==> src/rtl/serial_add_ctrl.sv <==
// Bit-serial adder controller driving one external full adder.
// Processes operands LSB first, one bit per clock, WIDTH cycles per add.
module serial_add_ctrl #(
  parameter int WIDTH = 8
) (
  input  logic             clk,
  input  logic             rst_n,
  input  logic             start,
  input  logic             abort,
  input  logic [WIDTH-1:0] op_a,
  input  logic [WIDTH-1:0] op_b,
  input  logic             op_cin,
  output logic             fa_x,
  output logic             fa_y,
  output logic             fa_cin,
  input  logic             fa_sum,
  input  logic             fa_cout,
  output logic             busy,
  output logic             done,
  output logic [WIDTH-1:0] sum,
  output logic             cout
);

  localparam int IW = $clog2(WIDTH);
  localparam logic [IW-1:0] LAST = IW'(WIDTH - 1);

  typedef enum logic [1:0] {
    S_IDLE = 2'd0,
    S_RUN  = 2'd1,
    S_DONE = 2'd2
  } state_t;

  state_t          state;
  logic [WIDTH-1:0] a_reg;
  logic [WIDTH-1:0] b_reg;
  logic             carry_reg;
  logic [IW-1:0]    idx;

  // Full-adder drive is gated by the registered busy flag.
  assign fa_x   = busy & a_reg[idx];
  assign fa_y   = busy & b_reg[idx];
  assign fa_cin = busy & carry_reg;

  always_ff @(posedge clk or negedge rst_n) begin
    if (!rst_n) begin
      state     <= S_IDLE;
      a_reg     <= '0;
      b_reg     <= '0;
      carry_reg <= 1'b0;
      idx       <= '0;
      sum       <= '0;
      cout      <= 1'b0;
      busy      <= 1'b0;
      done      <= 1'b0;
    end else begin
      unique case (state)
        S_IDLE: begin
          if (start) begin
            a_reg     <= op_a;
            b_reg     <= op_b;
            carry_reg <= op_cin;
            idx       <= '0;
            state     <= S_RUN;
            busy      <= 1'b1;
          end
        end
        S_RUN: begin
          if (abort) begin
            state <= S_IDLE;
            busy  <= 1'b0;
            idx   <= '0;
          end else begin
            sum[idx]  <= fa_sum;
            carry_reg <= fa_cout;
            if (idx == LAST) begin
              cout  <= fa_cout;
              idx   <= '0;
              state <= S_DONE;
              busy  <= 1'b0;
              done  <= 1'b1;
            end else begin
              idx <= idx + 1'b1;
            end
          end
        end
        S_DONE: begin
          state <= S_IDLE;
          done  <= 1'b0;
        end
        default: begin
          state <= S_IDLE;
          busy  <= 1'b0;
          done  <= 1'b0;
        end
      endcase
    end
  end

endmodule

==> config.mk <==
export PLATFORM = asap7
export DESIGN_NAME = serial_add_ctrl
export DESIGN_NICKNAME = d
export VERILOG_FILES = /design/src/rtl/serial_add_ctrl.sv
export SDC_FILE = /design/constraint.sdc
export NUM_CORES = 1
export LEC_CHECK = 0
export BUFFER_PORTS_ARGS = -buffer_cell BUFx2_ASAP7_75t_R
export CORE_MARGIN = 1
export CORE_UTILIZATION = 50
export CORNER = BC
export CTS_BUF_LIST = BUFx2_ASAP7_75t_R BUFx4_ASAP7_75t_R BUFx8_ASAP7_75t_R
export DETAILED_ROUTE_END_ITERATION = 8
export PLACE_DENSITY = 0.82
export SYNTH_ARGS = -nofsm -noshare
export SYNTH_HDL_FRONTEND = slang
export SYNTH_SLANG_ARGS = --single-unit
==> constraint.sdc <==
# times in ps, capacitances in fF
create_clock -name clk -period 190 [get_ports clk]
set_input_delay 9.5 -clock clk [delete_from_list [all_inputs] [get_ports clk]]
set_output_delay 9.5 -clock clk [all_outputs]
set_load 1 [all_outputs]
==> results.toml, run 1 <==
[run_status]
outcome = "finished with violations"
violations = "setup timing"

[yosys]
synth-xor-area-share_pct = 0
syn_inst = 172
synth_seq_area_share_pct = 49.83
ys_warn_count = 1
synth_seq_cells = 33
ys_types = 25
synth_area_um2 = 25.11
synth_comb_area_leader = "simple AND/OR/NAND/NOR gates"
synthSimpleGateAreaFrac_pct = 24.74
synth-adder-area-share_pct = 0
avgSynthCellArea_um2 = 0.1460
synth_compound_area_share_pct = 16.26

[detailed_routing]
drc = 0
routed-via-count = 1967
wl_per_cell_um = 1.405
wl_um = 472
antenna_left = 0
drt_iter0_drc = 26
viasPerCell = 5.854
drtPass1Iterations = 2

[final_layout]
utilization_pct = 70.95
drive_above_1_share_pct = 38.46
area_delta_synth_final_pct = 33.91
nets = 308
diodes = 0
finalInstanceArea_um2 = 33.62
final_cell_mix = "BUFx2, DFFASRHQNx1, TIEHIx1, AO21x1, NOR2x1"
final_common_cell = "BUFx2"

[setup_path]
r2r_slack_ps = 22
cp.arrival_ps = 190
required_ps = 181
crit_fanout = 13
cp_slowest_stage_delay_ps = 49
cp-start-kind = "flop"
critical_path_class = "flop to output port"
slowest_stage = "DFFASRHQNx1"
cp-end-kind = "output port"
path_cells = "BUFx6f -> NAND2x1 -> OA211x2 -> OR3x1 -> AND4x2 -> BUFx3"

[timing]
maxSlewHeadroom_pct = 77.13
fin_crit_ps = 199.9
setup_slack_ps = -9.945
rsz0062_at_grt = "true"
worstMarginPinSlew_ps = 73.17
drv_slew = 0
finalCritPeriodShare_pct = 105.2
finalHoldViolations = 0
max_freq_mhz = 5001
skew_ps = 3.110
setup_viol = 2

[cts]
cts-buffers-inserted = 5
clock_sinks = 33
clkTransAtPathRegs_ps = 26
h-tree-depth = 2
clockRootBuffer = "BUFx2"
postCtsSetupBuffers = 0
cts_tree = "built"
clock_latency_ps = 38
cts_buffer_depth = 2

[pwr]
p_comb_share_pct = 36.6
powerDensity_mw_per_mm2 = 21210
p_clk_share_pct = 19.3
p_leak_uw = 0.01615
intPower_uw = 457.2
max-vdd-ir-drop_v = 0.003740
seq_power_share_pct = 44.0
switchingPower_uw = 255.8
swShare_pct = 35.88

[global_route]
grt_pass1_wl_um = 791
grt_pass1_vias = 1863
overflow = 0
grt_max_degree = 36
grt_usage_pct = 7.847

[placed_design]
placedInstanceArea_um2 = 29.98
post-place-ws_ps = 26.51
dp_hpwl_um = 314.5
gp_congestion = 0.4973
portBuffers = 36

[floorplan]
ioPinCount = 37
die_w_um = 9.086
core_area_um2 = 47.39
die_h_um = 9.086
start_util_pct = 52.99
rows = 25
fp.dieArea_um2 = 82.56

[run]
drv_cap = 0

[hold_path]
hold_path_class = "input pin to flop"
## synthesized netlist by cell type, drive strengths merged
library cell / n / area, um2
AND2: 4 / 0.3499
AND3: 3 / 0.2624
AND4: 9 / 0.9623
AND5: 3 / 0.5249
AO21: 33 / 2.931
AOI21: 3 / 0.3499
BUF: 10 / 1.283
DFFASRHQN: 33 / 12.51
INV: 21 / 0.9769
NAND2: 10 / 0.8748
NOR2: 24 / 2.158
NOR3: 1 / 0.1604
OA21: 1 / 0.1021
OA211: 4 / 0.4666
OAI21: 2 / 0.2333
OR3: 7 / 0.6124
OR4: 3 / 0.3062
TIEHI: 1 / 0.04374
## worst max-delay path: cells and delay by family (launching register included)
kind | cells | cell delay, ps
compound gates | 1 | 27
buf+inv | 2 | 34
flops | 1 | 49
simple gates | 3 | 42
## power by group through the flow
stage                     Clock [uW]  Combinational, uW  Sequential (uW)
final                            138                261              314
after global placement             0                236              320
after CTS                        138                260              314
after floorplan                    0                190              317
after global routing             145                273              317
after detailed placement           0                238              320
## final cells by class
class,instances,area [um2]
Inverter,21,0.9769
Timing Repair Buffer,84,6.371
Fill cell,276,13.76
Tie cell,33,1.443
Multi-Input combinational cell,107,10.29
Clock buffer,5,0.3645
Clock inverter,3,0.2041
Tap cell,50,1.458
Sequential cell,33,12.51
## stage by stage
| step | power, uW | hold slack [ps] | cells | TNS [ps] |
|---|---|---|---|---|
| CTS | 713.0 | 2.223 | 336 | -18.37 |
| floorplan | 506.5 | -7.404 | 204 | 0 |
| detailed placement | 558.2 | 24.42 | 287 | 0 |
| finish | 713.0 | 2.258 | 336 | -19.03 |
| global route | 735.8 | 1.986 | 336 | -28.66 |
| global placement | 555.8 | 24.26 | 287 | 0 |
## final timing paths
| kind | cells after the start | end | startpoint |
|---|---|---|---|
| worst max-delay path | 6 | fa_x | idx[0] |
| worst min register to register | 2 | done | done |
| min in group asynchronous | 4 | idx[1] | rst_n |
| worst min-delay path | 4 | carry_reg | abort |
| max in group asynchronous | 5 | a_reg[5] | rst_n |
| worst max register to register | 4 | b_reg[2] | state[1] |
## routing by layer
layer | GRT usage, % | up-vias | wire length (um)
M7 | 0 | - | 0
M6 | 0 | 0 | 0
M2 | 17.00 | 1051 | 172
M4 | 3.102 | 26 | 48
M3 | 15.04 | 123 | 224
M1 | - | 767 | -
M5 | 3.463 | 0 | 27
## cells by family (layout without fill, tap and decap cells)
logic type,after synthesis,count (layout)
DFF,33,33
buffers and inverters,31,113
and+or+nand+nor,64,64
other,1,33
AOI/OAI and AO/OA,43,43
## repair_timing
item	in CTS	in global routing
hold buffers	41	0
cloned	0	0
gates resized for setup	4	0
setup endpoints to repair	2	2
endpoints found under the hold margin	59	0
Note: power is estimated with default switching activity, not from simulation.
==> run 2: changes to the inputs <==
--- a/config.mk
+++ b/config.mk
@@ -12,6 +12,7 @@
 export CTS_BUF_LIST = BUFx2_ASAP7_75t_R BUFx4_ASAP7_75t_R BUFx8_ASAP7_75t_R
 export DETAILED_ROUTE_END_ITERATION = 8
 export PLACE_DENSITY = 0.82
+export SKIP_CTS_REPAIR_TIMING = 1
 export SYNTH_ARGS = -nofsm -noshare
 export SYNTH_HDL_FRONTEND = slang
 export SYNTH_SLANG_ARGS = --single-unit
==> results.toml, run 2 (synthesis gave the netlist of run 1 again) <==
[floorplan]
die_w_um = 9.086
ioPinCount = 37
start_util_pct = 52.99
fp.dieArea_um2 = 82.56
rows = 25
core_area_um2 = 47.39
die_h_um = 9.086

[final_layout]
utilization_pct = 70.95
nets = 308
area_delta_synth_final_pct = 33.91
final_cell_mix = "BUFx2, DFFASRHQNx1, TIEHIx1, AO21x1, NOR2x1"
fill_cells = 272
diodes = 0
final_common_cell = "BUFx2"
drive_above_1_share_pct = 38.46
finalInstanceArea_um2 = 33.62

[timing]
maxSlewHeadroom_pct = 70.15
max_freq_mhz = 4993
drv_slew = 0
worstMarginPinSlew_ps = 95.51
timing.hold.ws_ps = 1.908
fin_crit_ps = 200.3
setup_viol = 2
rsz0062_at_grt = "true"
finalCritPeriodShare_pct = 105.4
finalHoldViolations = 0
skew_ps = 3.389
setup_slack_ps = -10.28
finalSetupTns_ps = -19.64

[setup_path]
required_ps = 181
cp.arrival_ps = 191
cp-start-kind = "flop"
cp-end-kind = "output port"
crit_fanout = 7
r2r_slack_ps = 24
critical_path_class = "flop to output port"

[detailed_routing]
drt_iter0_drc = 36
antenna_left = 0
drc = 0
wl_per_cell_um = 1.405
drtPass1Iterations = 4
routed-via-count = 1918
viasPerCell = 5.708
wl_um = 472

[run_status]
outcome = "finished with violations"
violations = "setup timing"

[placed_design]
gp_congestion = 0.4973
dp_hpwl_um = 314.5
portBuffers = 36
post-place-ws_ps = 26.51
placedInstanceArea_um2 = 29.98

[cts]
h-tree-depth = 2
clock_latency_ps = 38
cts_tree = "built"
cts_buffer_depth = 2
cts-buffers-inserted = 5
clock_sinks = 33
clkTransAtPathRegs_ps = 26
clockRootBuffer = "BUFx2"

[pwr]
p_leak_uw = 0.01618
powerDensity_mw_per_mm2 = 21200
intPower_uw = 457.8
p_comb_share_pct = 36.9
seq_power_share_pct = 44.1
swShare_pct = 35.78
switchingPower_uw = 255.1
p_clk_share_pct = 19.0
max-vdd-ir-drop_v = 0.003728

[global_route]
grt_max_degree = 36
grt_pass1_vias = 1670
grt_usage_pct = 7.150
overflow = 0
grt_pass1_wl_um = 715

[hold_path]
hold_path_class = "input pin to async pin"

[run]
drv_cap = 0
[run 2: final timing paths]
| check | to | startpoint | depth (start not counted) |
|---|---|---|---|
| max reg2reg | carry_reg | state[1] | 4 |
| min in group clk | carry_reg | abort | 4 |
| min | busy | rst_n | 3 |
| max | fa_y | idx[0] | 6 |
| max in group asynchronous | a_reg[2] | rst_n | 4 |
| min reg2reg | done | done | 2 |
[run 2: final cells by class]
type / count / area (um2) / share of cell area [%]
Timing Repair Buffer: 84 / 6.371 / 18.95
Multi-Input combinational cell: 107 / 10.29 / 30.62
Sequential cell: 33 / 12.51 / 37.21
Tie cell: 33 / 1.443 / 4.293
Tap cell: 50 / 1.458 / 4.337
Clock buffer: 5 / 0.3645 / 1.084
Clock inverter: 3 / 0.2041 / 0.6071
Inverter: 21 / 0.9769 / 2.905
[run 2: per-layer routing]
layer,track usage [%],vias up,share of wire [%],routed length [um]
M1,-,767,-,-
M2,16.37,1003,36,168
M3,12.89,122,49,230
M4,2.999,26,10,47
M5,3.084,0,5.5,26
M6,0,0,0,0
M7,0,-,0,0
[run 2: power by group through the flow]
| stage | clock (uW) | sequential [uW] | combinational (uW) |
|---|---|---|---|
| after floorplan | 0 | 317 | 190 |
| after global placement | 0 | 320 | 236 |
| after detailed placement | 0 | 320 | 238 |
| after CTS | 138 | 314 | 239 |
| after global routing | 145 | 317 | 275 |
| final | 136 | 314 | 263 |
[run 2: critical path: stages (launching register included)]
cell and delay (ps):
DFFASRHQNx1 52, BUFx6f 21, NAND2x1 10, OA211x2 20, OR3x1 12, AND4x2 24
BUFx3 13
[run 2: metrics by stage]
stage	power, uW	std cells
2_1_floorplan	506.5	204
3_3_place_gp	555.8	287
3_5_place_dp	558.2	287
4_1_cts	691.0	295
5_1_grt	737.4	336
6_report	712.9	336
==> run 3: changes to the inputs <==
--- a/config.mk
+++ b/config.mk
@@ -6,7 +6,7 @@
 export NUM_CORES = 1
 export LEC_CHECK = 0
 export BUFFER_PORTS_ARGS = -buffer_cell BUFx2_ASAP7_75t_R
-export CORE_MARGIN = 1
+export CORE_MARGIN = 0.5
 export CORE_UTILIZATION = 50
 export CORNER = BC
 export CTS_BUF_LIST = BUFx2_ASAP7_75t_R BUFx4_ASAP7_75t_R BUFx8_ASAP7_75t_R
==> results.toml, run 3 (synthesis gave the netlist of run 1 again) <==
[floorplan]
fp.dieArea_um2 = 65.38
core_area_um2 = 49.28
die_h_um = 8.086
ioPinCount = 37
rows = 26
start_util_pct = 50.95
die_w_um = 8.086

[global_route]
grt_usage_pct = 8.233
overflow = 0
grt_max_degree = 36
grt_pass1_vias = 1658
grt_pass1_wl_um = 687

[placed_design]
portBuffers = 36
gp_congestion = 0.4922
dp_hpwl_um = 288.4
dpl.cell_count = 288

[cts]
h-tree-depth = 2
cts_tree = "built"
clock_sinks = 33
clockRootBuffer = "BUFx2"
clkTransAtPathRegs_ps = 23
cts_buffer_depth = 2
cts-buffers-inserted = 5
clock_latency_ps = 38

[hold_path]
hold_path_class = "input pin to async pin"

[setup_path]
slowest_stage = "DFFASRHQNx1"
critical_path_class = "flop to output port"
path_cells = "BUFx3 -> BUFx6f -> NAND2x2 -> OA211x2 -> OR3x1 -> AND4x2 -> BUFx3"
crit_fanout = 8
cp_slowest_stage_delay_ps = 47
cp.arrival_ps = 200
crit_top_cell = "BUFx3"
required_ps = 181
cp-start-kind = "flop"
cp-end-kind = "output port"

[final_layout]
final_cells = 340
final_cell_mix = "BUFx2, DFFASRHQNx1, TIEHIx1, AO21x1, NOR2x1"
utilization_pct = 68.85
multi_input_area_um2 = 10.35
final_common_cell = "BUFx2"
seq_area_um2 = 12.51
diodes = 0
fill_cells = 256
drive_above_1_share_pct = 39.24
area_delta_synth_final_pct = 35.13
nets = 310

[run_status]
outcome = "finished with violations"
violations = "hold timing, setup timing"

[detailed_routing]
wl_um = 448
routed-via-count = 1929
antenna_left = 0
drc = 0
m3WireLength_um = 243
drtPass1Iterations = 2
wl_per_cell_um = 1.318
wl_m2_um = 161
m4_length_um = 32
drt_iter0_drc = 20
maxUsedRoutingLayer = "M5"
viasPerCell = 5.674

[timing]
rsz0062_at_grt = "true"
timing.hold.ws_ps = -2.541
finalHoldViolations = 18
max_freq_mhz = 4779
setup_viol = 2
skew_ps = 3.443
drv_slew = 0
fin_crit_ps = 209.2
setup_slack_ps = -19.24
finalCritPeriodShare_pct = 110.1
worstMarginPinSlew_ps = 105.1
maxSlewHeadroom_pct = 67.17

[pwr]
max-vdd-ir-drop_v = 0.004043
powerDensity_mw_per_mm2 = 21180
p_leak_uw = 0.01649
finalPower_uw = 718.4

[run]
drv_cap = 0
-- run 3: cell count changes in the layout (fill, tap and decap cells not counted) --
cell     change
BUFx2        -1
BUFx3        +3
NAND2x2      +1
NAND2x1      -1
-- run 3: layer usage --
metal  up-vias  GRT usage, %
M2        1048         17.58
M4          19         3.344
M1         771             -
M3          91         16.52
M5           0         2.780
M7           -             0
M6           0             0
-- run 3: metrics by stage --
stage          cell area (um2)  TNS [ps]  worst slack, ps
2_1_floorplan            26.51         0            45.97
3_3_place_gp             30.01         0            25.48
3_5_place_dp             30.01         0            23.66
4_1_cts                  30.57    -42.62           -21.55
5_1_grt                  33.93    -49.60           -25.17
6_report                 33.93    -38.34           -19.24
-- run 3: path summary, 6_finish.rpt --
kind | start | end | slack, ps | depth (start not counted)
max in group asynchronous | rst_n | b_reg[3] | 170 | 2
min in group clk | fa_sum | sum[2] | 4 | 3
setup reg to reg | idx[0] | cout | 14 | 5
hold / removal | rst_n | sum[5] | -3 | 2
setup / recovery | idx[0] | fa_x | -19 | 7
hold reg to reg | done | done | 47 | 2
-- run 3: critical path: cells and delay by family (launching register included) --
family          cells  cell delay (ps)
flops               1               47
buf+inv             3               48
simple gates        3               44
compound gates      1               20
-- run 3: final cells by class --
cell class	instances	area share [%]
Clock inverter	3	0.6016
Clock buffer	5	1.074
Inverter	21	2.879
Multi-Input combinational cell	107	30.51
Tap cell	52	4.469
Timing Repair Buffer	86	19.34
Tie cell	33	4.254
Sequential cell	33	36.87
-- run 3: report_power, final --
part	internal [uW]	switching (uW)
clock network	42.3	92.1
registers	273	43.1
logic	148	120
total	463	255
